<file path="src/rtl/lsu_pkg.sv">
// Shared LSU definitions: FSM states, funct3 access codes and the alignment check.
package lsu_pkg;

   typedef enum logic [1:0] {
      IDLE = 2'd0,
      WAIT = 2'd1,
      DONE = 2'd2
   } lsu_state_t;

   localparam logic [2:0] LB  = 3'b000;
   localparam logic [2:0] LH  = 3'b001;
   localparam logic [2:0] LW  = 3'b010;
   localparam logic [2:0] LBU = 3'b100;
   localparam logic [2:0] LHU = 3'b101;
   localparam logic [2:0] SB  = 3'b000;
   localparam logic [2:0] SH  = 3'b001;
   localparam logic [2:0] SW  = 3'b010;

   // Halfwords need addr[0]==0 and words need addr[1:0]==0; byte accesses never fault.
   function automatic logic misaligned(input logic is_store, input logic [2:0] f3,
                                       input logic [1:0] lo);
      logic m;
      m = 1'b0;
      if (f3 == LH || (!is_store && f3 == LHU))
         m = lo[0];
      else if (f3 == LW)
         m = (lo != 2'b00);
      return m;
   endfunction

endpackage

</file>
<file path="src/rtl/lsu_align.sv">
// Combinational lane handling: load byte/half select with extension, store strobe and replication.
module lsu_align
   import lsu_pkg::*;
(
   input  logic [2:0]  funct3,
   input  logic [1:0]  addr_lo,
   input  logic [31:0] rdata,
   input  logic [31:0] wdata,
   output logic [31:0] load_ext,
   output logic [3:0]  wstrb,
   output logic [31:0] wdata_rep
);

   logic [7:0]  byte_sel;
   logic [15:0] half_sel;

   always_comb begin
      byte_sel = rdata[7:0];
      case (addr_lo)
         2'd0:    byte_sel = rdata[7:0];
         2'd1:    byte_sel = rdata[15:8];
         2'd2:    byte_sel = rdata[23:16];
         default: byte_sel = rdata[31:24];
      endcase
      half_sel = addr_lo[1] ? rdata[31:16] : rdata[15:0];
   end

   // Reserved load encodings return zero rather than garbage.
   always_comb begin
      load_ext = 32'd0;
      case (funct3)
         LB:      load_ext = {{24{byte_sel[7]}}, byte_sel};
         LH:      load_ext = {{16{half_sel[15]}}, half_sel};
         LW:      load_ext = rdata;
         LBU:     load_ext = {24'd0, byte_sel};
         LHU:     load_ext = {16'd0, half_sel};
         default: load_ext = 32'd0;
      endcase
   end

   always_comb begin
      wstrb     = 4'b0000;
      wdata_rep = wdata;
      case (funct3)
         SB: begin
            wstrb     = 4'b0001 << addr_lo;
            wdata_rep = {4{wdata[7:0]}};
         end
         SH: begin
            wstrb     = 4'b0011 << {addr_lo[1], 1'b0};
            wdata_rep = {2{wdata[15:0]}};
         end
         SW: begin
            wstrb     = 4'b1111;
            wdata_rep = wdata;
         end
         default: begin
            wstrb     = 4'b0000;
            wdata_rep = wdata;
         end
      endcase
   end

endmodule

</file>
<file path="src/rtl/lsu.sv">
// Load/store unit: one outstanding data-memory access, IDLE -> WAIT -> DONE handshake.
// Define LSU_MISALIGN_TRAP_EN to fault on misaligned half/word accesses instead of truncating.
module lsu
   import lsu_pkg::*;
#(
   parameter int ADDR_W = 32
)
(
   input  logic              clk,
   input  logic              reset,
   input  logic              dmem_read,
   input  logic              dmem_write,
   input  logic [2:0]        funct3,
   input  logic [ADDR_W-1:0] addr,
   input  logic [31:0]       wdata,
   output logic              mem_req,
   output logic              mem_we,
   output logic [ADDR_W-1:0] mem_addr,
   output logic [3:0]        mem_wstrb,
   output logic [31:0]       mem_wdata,
   input  logic              mem_ack,
   input  logic [31:0]       mem_rdata,
   output logic [31:0]       load_data,
   output logic              load_valid,
   output logic              stall,
   output logic              fault
);

   lsu_state_t  state;
   logic [2:0]  funct3_q;
   logic [1:0]  addr_lo_q;
   logic        store_q;
   logic        req_any;
   logic        trap;
   logic [2:0]  align_f3;
   logic [1:0]  align_lo;
   logic [31:0] load_ext;
   logic [3:0]  strb;
   logic [31:0] wdata_rep;

   assign req_any = dmem_read | dmem_write;

`ifdef LSU_MISALIGN_TRAP_EN
   assign trap = misaligned(dmem_write, funct3, addr[1:0]);
`else
   assign trap = 1'b0;
`endif

   // In IDLE the aligner shapes the incoming store; afterwards it decodes the returning load.
   assign align_f3 = (state == IDLE) ? funct3    : funct3_q;
   assign align_lo = (state == IDLE) ? addr[1:0] : addr_lo_q;

   lsu_align u_align (
      .funct3    (align_f3),
      .addr_lo   (align_lo),
      .rdata     (mem_rdata),
      .wdata     (wdata),
      .load_ext  (load_ext),
      .wstrb     (strb),
      .wdata_rep (wdata_rep)
   );

   assign stall = (state == WAIT) || ((state == IDLE) && req_any && !trap);

   always_ff @(posedge clk) begin
      if (!reset) begin
         state      <= IDLE;
         funct3_q   <= 3'd0;
         addr_lo_q  <= 2'd0;
         store_q    <= 1'b0;
         mem_req    <= 1'b0;
         mem_we     <= 1'b0;
         mem_addr   <= '0;
         mem_wstrb  <= 4'd0;
         mem_wdata  <= 32'd0;
         load_data  <= 32'd0;
         load_valid <= 1'b0;
         fault      <= 1'b0;
      end else begin
         load_valid <= 1'b0;
         fault      <= 1'b0;
         case (state)
            IDLE: begin
               if (req_any) begin
                  if (trap) begin
                     fault <= 1'b1;
                  end else begin
                     state     <= WAIT;
                     mem_req   <= 1'b1;
                     mem_we    <= dmem_write;
                     store_q   <= dmem_write;
                     funct3_q  <= funct3;
                     addr_lo_q <= addr[1:0];
                     mem_addr  <= {addr[ADDR_W-1:2], 2'b00};
                     mem_wstrb <= dmem_write ? strb : 4'b0000;
                     mem_wdata <= wdata_rep;
                  end
               end
            end
            WAIT: begin
               if (mem_ack) begin
                  state     <= DONE;
                  mem_req   <= 1'b0;
                  mem_we    <= 1'b0;
                  mem_wstrb <= 4'b0000;
                  if (!store_q) begin
                     load_data  <= load_ext;
                     load_valid <= 1'b1;
                  end
               end
            end
            DONE:    state <= IDLE;
            default: state <= IDLE;
         endcase
      end
   end

endmodule
</file>
<file path="config.mk">
export PLATFORM = asap7
export DESIGN_NAME = lsu
export DESIGN_NICKNAME = d
export VERILOG_FILES = /design/src/rtl/lsu_pkg.sv /design/src/rtl/lsu_align.sv /design/src/rtl/lsu.sv
export SDC_FILE = /design/constraint.sdc
export NUM_CORES = 1
export LEC_CHECK = 0
export BUFFER_PORTS_ARGS = -buffer_cell BUFx2_ASAP7_75t_R
export CAP_MARGIN = 20
export CORE_ASPECT_RATIO = 0.5
export CORE_UTILIZATION = 50
export CORNER = WC
export DETAILED_ROUTE_END_ITERATION = 10
export PLACE_DENSITY = 0.83
export SKIP_LAST_GASP = 1
export SLEW_MARGIN = 25
export SYNTH_ARGS = -nofsm -noshare
export SYNTH_HDL_FRONTEND = slang
export SYNTH_SLANG_ARGS = --single-unit
</file>
<file path="constraint.sdc">
# times in ps, capacitances in fF
create_clock -name clk -period 1300 [get_ports clk]
set_input_delay 325 -clock clk [delete_from_list [all_inputs] [get_ports clk]]
set_output_delay 325 -clock clk [all_outputs]
set_load 1 [all_outputs]
</file>
== Word-level counts from Yosys, hierarchy flattened ==
Index checks and enable logic that the tools add are counted.
Word-level totals
  output and inout port bits: 105
  bits of input ports: 104
  register bits after elaboration: 109
  logic and storage cells: 55
Cells by class
  equality and inequality tests: 9
  bitwise gates (word level): 2
  shifts and indexed selects: 2
  reduce and logical (&&, ||, !) cells: 11
  multiplexer cells: 20
Operators by type and width (count)
  32-bit case mux with 5 select lines: 1
  32-bit case mux with 2 select lines: 1
  8-bit case mux with 3 select lines: 1
  16-bit 2-to-1 mux: 1
  4-bit 2-to-1 mux: 3
  4-bit case mux with 3 select lines: 1
  3-bit AND reduction: 3
  4-bit case mux with 2 select lines: 1
  3-bit equality test, second input constant: 2
  2-bit 2-to-1 mux: 3
  2-bit by 1-bit equality test with 1-bit output, second input constant: 2
  2-bit zero test: 2
  1-bit 2-to-1 mux: 4
  2-bit inequality test, second input constant: 2
  1-bit case mux with 2 select lines: 2
  2-bit case mux with 2 select lines: 1
  2-bit AND reduction: 2
  1-bit by 2-bit left shift with 4-bit output, first input constant: 1
  2-bit by 2-bit left shift with 4-bit output, first input constant: 1
  3-bit by 1-bit equality test with 1-bit output, second input constant: 1
  3-bit by 2-bit equality test with 1-bit output, second input constant: 1
  3-bit zero test: 1
  3-bit 2-to-1 mux: 1
  2-bit equality test, second input constant: 1
  other kinds (5): 5

== Logic depth before layout (Yosys ltp) ==
Gate-level depths: netlist of the first run.
  depth after elaboration: 7
  depth in mapped cells: 10
  depth with buffers taken out: 6

== Modules after synthesis ==
From an unflattened synthesis of the first run, not the netlist that was laid out.
Second synthesis, totals
  cells, all modules: 776
  area total of the unflattened synthesis: 94.478 µm²
Modules (own cells, without submodules)
  lsu: cells an instance 605, sequential area each 31.784 µm², instances 1, area each 76.968 µm²
  lsu_align: cells an instance 171, sequential area each 0.000 µm², instances 1, area each 17.511 µm²

== Worst setup path after synthesis of the first run ==
Ideal clock, no wire load.
  path kind: input -> output
  start point: input dmem_read
  end point: output stall
  stages: 4
  buffers on the path: 2
  slack: 471.8 ps
  data arrival time: 503.2 ps
  required time: 975.0 ps
  cell sequence: OA21x2 > BUFx2 > BUFx2 > AO21x1
Between the ends
  word-level cells in the longest chain between the ends: 3
Ends and longest elaborated chain
  from (decl): RTL line lsu.sv:11  | input logic dmem_read,
  1-bit OR: RTL line lsu.sv:41  | assign req_any = dmem_read | dmem_write;
  1-bit logical AND: RTL line lsu.sv:63  | assign stall = (state == WAIT) || ((state == IDLE) && req_any && !trap);
  1-bit logical OR: RTL line lsu.sv:63
  to (decl): RTL line lsu.sv:25  | output logic stall,
No other way between the ends.

== Final worst setup path of the first run ==
Ends and elaborated chain as after synthesis.

==> results.md, run 1 <==
- Clk sink count: between 100 and 150
- Number of placed cells counting well taps: 866
- Routed length per placed instance: roughly 2.1 um
- Tightest Hold Check Type: reg2reg
- Cts bufs inserted: 9
- Total global routing track utilization: around a tenth
- Global route overflow: 0
- Leakage power summed over all cells: about 1200 nW
- H-tree lvl count: 3
- Worst Max-Slew Pin Slew: roughly 210 ps
- Slew Viols, Final: 0
- Sum of M3 wire segment lengths after detailed routing: between 800 and 900 um
- CTS tree: built
- Detail Route Antenna Nets: 0
- Power density over the cells: just over 2000 nW/um2
- Fill count: 894
- Final Critical Period: slightly below 900 ps
- Ratio of cells with drive above 1 in the final layout: between 50% and 60%
- Result of the run: complete, no violations
- Clock root cell: BUFx4_ASAP7_75t_R
- Number of optimization iterations in the first detailed-route pass: 4
- R2R Setup Slk: 708 ps
- Slew margin rel.: about a third
- Core Footprint: between 150 and 200 um2
- Final Net Count: approximately 920
- Initial Utilization: approximately 52%
- Flops & latches, synth: approximately 110
- Vias/cell: between 7 and 8
- Number of buffer cells added on primary ports: 205
- Number of global-route vias before repair: between 6000 and 7000
- Synthesis-to-layout area growth: 10.83%
- Routed length on M4: about 230 um
- Remaining DRCs: 0
- RSZ-0062 raised after global routing: false
- Total negative slack for setup checks: 0 ps
- Post-CTS Setup Inserts: 0
- Max Buffers Root-to-Sink: 2
- Maximum Capacitance Violations: 0
- Final hold viol count: 0
- Detailed placer's ending HPWL: 1.410 mm
- Cts hold-fix bufs: 0
- I/O Pins: between 200 and 250
- Post-cts sizing count: 0
- Count of antenna diodes in the layout: 0
- Distinct cell type count of the synthesized netlist: 28
- Largest fanout of any net on the critical path: 40
- Gpl congestion: 0.5796
- Maximum clock frequency: approximately 1.1 GHz
- Post-synthesis instance area: about 86 um2
- M2 wire length: roughly 680 um
- Cells after synthesis: just over 700
- Critical path arrival: 550 ps
- X dimension of the die: about 20 um
- Mean instance size in the synthesized netlist: between 0.1 and 0.15 um2
- Wire length of the first global-routing pass: 2.867 mm
- Total Die Area: ~230 um2
- Critical Path Source Type: input port
- Worst VDD drop: ~0.56 mV
- Final core occ: 57.60%
- Sequential-to-total area share from yosys stat: 37.16%
- Start-to-end type of the worst setup path: in2out
- Count of routing violations after the opening detailed-route iteration: 180
- Source-to-sink clock delay at the later pin of the worst-skew pair: approximately 100 ps
- Final setup viols: 0
- Total via count after detailed routing: between 6000 and 7000
- Non-filler cells in the finished layout: 884
- Total wire length: ~1.9 mm
- Post-route clock period utilization: about two thirds
- Die height: roughly 11 um
- Crit. End Element: output pin
- Row count: 33
- Final Hold Slack: just under 100 ps
- Yosys warning total: 1
- Data required time of the worst path: a little under 1000 ps
- Pin count of the biggest net entering global routing: 53
- Post-CTS clock slew at the launch and capture registers of the worst setup and hold paths: 48 ps
- Skew final: around 8.8 ps
## sequential cells by signal, indices dropped and copies added, names as in the netlist
name,flops
load_data,32
mem_wdata,32
mem_addr,30
mem_wstrb,4
funct3_q,3
addr_lo_q,2
state,2
load_valid,1
mem_req,1
mem_we,1
store_q,1
## power breakdown
group	leakage (nW)	internal [W]	switching, W	total (W)
Sequential	302	0.0000889	0.00000369	0.0000929
Clock	26.0	0.0000154	0.0000247	0.0000401
Combinational	852	0.0000333	0.0000290	0.0000631
## routing by layer
layer  track usage, %  up-vias  share of wire (%)
M7                  0        -                  0
M3              18.45      472                 44
M2              21.12     3246                 36
M1                  -     2494                  -
M6                  0        0                  0
M5              4.398        0                7.4
M4              4.090      140                 12
## logic make-up (layout without fill, tap and decap cells)
family / Yosys count / count (layout) / synth area share [%]
buffers and inverters: 241 / 342 / 18.55
flip-flops: 109 / 109 / 37.16
AND/OR/NAND/NOR: 162 / 162 / 17.08
AO/OA/AOI/OAI: 202 / 202 / 27.16
other: 1 / 3 / 0.05114
## critical path, stage by stage
cell and delay (ps):
BUFx2_ASAP7_75t_R 27, OA21x2_ASAP7_75t_R 115, AO21x1_ASAP7_75t_R 54, BUFx2_ASAP7_75t_R 29
## cell type report
class | instances | area (um2) | area share [%]
Inverter | 109 | 4.768 | 5.030
Clock inverter | 3 | 0.2187 | 0.2307
Tie cell | 3 | 0.1312 | 0.1384
Clock buffer | 13 | 1.385 | 1.461
Tap cell | 66 | 1.925 | 2.030
Sequential cell | 109 | 31.78 | 33.53
Timing Repair Buffer | 217 | 16.74 | 17.66
Multi-Input combinational cell | 364 | 37.84 | 39.92
## cell usage in the layout, fill, tap and decap left out, drive strengths merged, types with 14 or more instances in the layout
| cell type | count |
|---|---|
| AND2 | 33 |
| AND3 | 16 |
| AO21 | 40 |
| AO221 | 17 |
| BUF | 230 |
| DFFHQN | 109 |
| INV | 112 |
| NAND2 | 51 |
| OA21 | 37 |
| OA211 | 85 |
| OR2 | 42 |
| OR3 | 14 |
## synthesized netlist by cell type
cell type,count,area [um2]
BUFx12f_ASAP7_75t_R,1,0.2624
DFFHQNx1_ASAP7_75t_R,109,31.78
AO21x1_ASAP7_75t_R,40,3.499
AO32x1_ASAP7_75t_R,4,0.4666
AOI221x1_ASAP7_75t_R,2,0.4082
AOI211x1_ASAP7_75t_R,2,0.3499
INVx1_ASAP7_75t_R,109,4.768
AOI22x1_ASAP7_75t_R,2,0.2916
OR2x2_ASAP7_75t_R,42,3.674
NOR2x1_ASAP7_75t_R,3,0.2624
BUFx6f_ASAP7_75t_R,13,1.895
NAND3x2_ASAP7_75t_R,1,0.2916
AO31x2_ASAP7_75t_R,1,0.2333
NAND2x1_ASAP7_75t_R,48,4.199
TIELOx1_ASAP7_75t_R,1,0.04374
NAND2x2_ASAP7_75t_R,3,0.4374
OA211x2_ASAP7_75t_R,85,9.914
OR3x1_ASAP7_75t_R,14,1.225
OAI21x1_ASAP7_75t_R,2,0.2333
AO222x2_ASAP7_75t_R,7,1.225
OR5x1_ASAP7_75t_R,2,0.2333
BUFx2_ASAP7_75t_R,95,6.926
OA21x2_ASAP7_75t_R,37,3.776
AO221x1_ASAP7_75t_R,17,2.479
AND2x2_ASAP7_75t_R,33,2.887
AOI21x1_ASAP7_75t_R,3,0.3499
BUFx3_ASAP7_75t_R,23,2.012
AND3x1_ASAP7_75t_R,16,1.400
## final timing paths
| kind | start | to | depth (start not counted) |
|---|---|---|---|
| max | dmem_read | stall | 4 |
| min reg2reg | store_q | load_valid | 1 |
| min | store_q | load_valid | 1 |
| max reg2reg | state[1] | load_data[8] | 7 |
## per-stage QoR
step / setup WS, ps / total power (W) / area (um2)
final: 424.9 / 0.0001961 / 94.78
after floorplan: 471.8 / 0.0001492 / 85.61
after detailed placement: 418.9 / 0.0001590 / 92.66
after global routing: 414.6 / 0.0002024 / 94.78
after CTS: 419.0 / 0.0001966 / 94.26
after global placement: 421.6 / 0.0001577 / 91.87
Note: power is estimated with default switching activity, not from simulation.
==> run 2, diff against run 1 <==
- ABC_AREA: not set -> 1
- clock period: 1300 -> 830 ps (I/O delays scaled with it)
==> run 2 against run 1 <==
  * Clock power grew 82%
  * Setup slack lost 250 ps
  * Clock-buffer cell count shrank 1
  * Critical path depth grew 1
  * Wire length shrank 2.6%
  * Critical path type is now reg2out
  * Die area shrank 3.8%
  * First-iteration DRC count shrank 49%
  * Sequential share of layout area shrank 1.4 points
  * Via count shrank 0.16%
==> results.md, run 2 <==
- Ranking of synthesized cells by area: DFFHQNx1_ASAP7_75t_R, AOI21x1_ASAP7_75t_R, OA21x2_ASAP7_75t_R, INVx1_ASAP7_75t_R, AO21x1_ASAP7_75t_R
- Critical Path Source Type: flop
- Fraction of registers with async set/reset: 0% (unchanged)
- Start-to-end type of the worst setup path: reg2out
- List of most frequent post-synthesis cells: INVx1_ASAP7_75t_R, DFFHQNx1_ASAP7_75t_R, OA21x2_ASAP7_75t_R
- Top-count cell post-synth: INVx1_ASAP7_75t_R
- H-tree lvl count: 3 (unchanged)
- Slew margin rel.: 35.18% (+2.1 points)
- Distinct cell type count of the synthesized netlist: 25 (-11%)
- Flops & latches, synth: 109 (unchanged)
- Clk sink count: 109 (unchanged)
- Worst Max-Slew Pin Slew: 207.4 ps (-6.808 ps)
- Cts hold-fix bufs: 0 (unchanged)
- Yosys warning total: 1 (unchanged)
- Cts bufs inserted: 9 (unchanged)
- Detailed placer's ending HPWL: 1.416 mm (+0.43%)
- Row count: 33 (unchanged)
- Final setup viols: 0 (unchanged)
- Global route overflow: 0 (unchanged)
- Clock root cell: BUFx4_ASAP7_75t_R
- Ratio of cells with drive above 1 in the final layout: 41.52% (-13 points)
- RSZ-0062 raised after global routing: false
- Total global routing track utilization: 10.02% (+0.24 points)
- Max Buffers Root-to-Sink: 2 (unchanged)
- Post-Place Cell Area: 96.14 um2 (+3.8%)
- Pin count of the biggest net entering global routing: 72 (+36%)
- Power density over the cells: 3283 nW/um2 (+59%)
- Worst VDD drop: 1.015 mV (+81%)
- Crit. End Element: output pin
- Maximum clock frequency: 1.529 GHz
- Total negative slack for setup checks: 0 ps (unchanged)
- Layer with the highest usage: M2
- Wire length of the first global-routing pass: 2.932 mm (+2.3%)
- Critical path arrival: 447 ps (-104 ps)
- Largest registers in the final layout: load_data x32, mem_wdata x32, mem_addr x30
- Post-route clock period utilization: between 70% and 80%
- Total Die Area: 221.7 um2 (-3.8%)
- Most area-hungry cell type in the Yosys netlist: DFFHQNx1_ASAP7_75t_R
- Count of routing violations after the opening detailed-route iteration: 92 (-49%)
- Global routing usage on M2: 22.60% (+1.5 points)
- Vias/cell: 6.797 (-5.4%)
- Final hold viol count: 0 (unchanged)
- CTS tree: built
- Result of the run: complete, no violations
- Count of antenna diodes in the layout: 0 (unchanged)
- Post-cts sizing count: 0 (unchanged)
- Most frequent cells in the layout: BUFx2_ASAP7_75t_R, INVx1_ASAP7_75t_R, DFFHQNx1_ASAP7_75t_R
- Gpl congestion: 0.5561 (-4.1%)
- Ys flop type: DFFHQNx1_ASAP7_75t_R
- Final Critical Period: about 650 ps
- Detail Route Antenna Nets: 0 (unchanged)
- I/O Pins: 209 (unchanged)
- Routed length per placed instance: 1.962 um (-7.7%)
- Sequential-to-total area share from yosys stat: 38.89% (+1.7 points)
- Remaining DRCs: 0 (unchanged)
- Number of global-route vias before repair: 6234 (+3.2%)
- GRT M4 Usage: 3.640% (-0.45 points)
- Initial Utilization: 50.85% (-1.1 points)
- Total wire length: 1.831 mm (-2.6%)
- Final Hold Slack: 81.30 ps (-16.42 ps)
- Die height: 11.04 um (-1.8%)
- Leading cell type in the layout, fill and taps excluded: BUFx2_ASAP7_75t_R
- X dimension of the die: 20.08 um (-2.0%)
- Slew Viols, Final: 0 (unchanged)
- Core Footprint: 160.7 um2 (-2.3%)
- Final instance area: 98.87 um2 (+4.3%)
- Mean instance size in the synthesized netlist: 0.1207 um2 (+0.91%)
- Leakage power summed over all cells: 1183 nW (+0.25%)
- R2R Setup Slk: 194 ps (-514 ps)
- Largest fanout of any net on the critical path: 12 (-70%)
- Cells after synthesis: 677 (-5.3%)
- Fraction of synthesized cell area taken by the top area cell type: 38.89% (+1.7 points)
- Number of optimization iterations in the first detailed-route pass: 3 (-1)
- Maximum Capacitance Violations: 0 (unchanged)
- Skew final: 7.728 ps (-1.069 ps)
- Post-CTS clock slew at the launch and capture registers of the worst setup and hold paths: 48 ps (about the same)
- Post-CTS Setup Inserts: 0 (unchanged)
- Data required time of the worst path: 623 ps (-352 ps)
- Source-to-sink clock delay at the later pin of the worst-skew pair: 98 ps (about the same)
- Post-synthesis instance area: 81.72 um2 (-4.4%)
- Total via count after detailed routing: 6342 (-0.16%)
- Final Net Count: 966 (+5.3%)
- Synthesis-to-layout area growth: 20.98%
- Tightest Hold Check Type: reg2reg
- Overall power consumption: 0.0003246 W (+65%)
- M3 global-route usage: 18.93% (+0.48 points)
- Number of buffer cells added on primary ports: 205 (unchanged)
[run 2: power breakdown]
group	internal (W)	total (W)	switching, W
Clock	0.0000304	0.0000731	0.0000427
Sequential	0.000140	0.000146	0.00000623
Combinational	0.0000476	0.000105	0.0000568
Total	0.000218	0.000325	0.000106
[run 2: area by class of cell]
| class | instances | area [um2] |
|---|---|---|
| sequential | 109 | 31.78 |
| tap | 66 | 1.925 |
| tie | 3 | 0.1312 |
| clock buffer | 12 | 1.545 |
| clock inverter | 4 | 0.6561 |
| inverter | 143 | 6.386 |
| timing repair buffer | 218 | 16.58 |
| fill | 802 | 61.83 |
| multi-input combinational | 378 | 39.86 |
[run 2: kinds of logic after synthesis]
kind of cell	share of synthesized area, %
compound gates	39.38
buf+inv	12.29
flops	38.89
simple gates	9.384
other cells	0.05352
[run 2: through the flow]
stage               utilization [%]  instances  setup WS (ps)
finish                        61.52        933          175.9
floorplan                         -        679          187.6
global placement              59.47        911          164.1
detailed placement            59.83        915          146.8
global route                  61.52        933          157.6
CTS                           61.20        931          173.2
[run 2: layer usage]
layer	share of wire [%]	wire length, um
M4	10	192
M5	6.7	122
M3	45	825
M6	0	0
M7	0	0
M2	38	690
[run 2: path summary, 6_finish.rpt]
| path | to | from | cells past startpoint |
|---|---|---|---|
| min | funct3_q[0] | funct3_q[0] | 1 |
| max | stall | state[1] | 5 |
| max reg2reg | load_data[17] | state[1] | 10 |
| min reg2reg | funct3_q[0] | funct3_q[0] | 1 |
[run 2: critical path, cell delays in order, from the launching register on]
cell                  delay, ps
DFFHQNx1_ASAP7_75t_R        167
AND3x1_ASAP7_75t_R           81
AO21x2_ASAP7_75t_R           40
INVx3_ASAP7_75t_R            13
NAND2x1_ASAP7_75t_R          14
BUFx2_ASAP7_75t_R            32
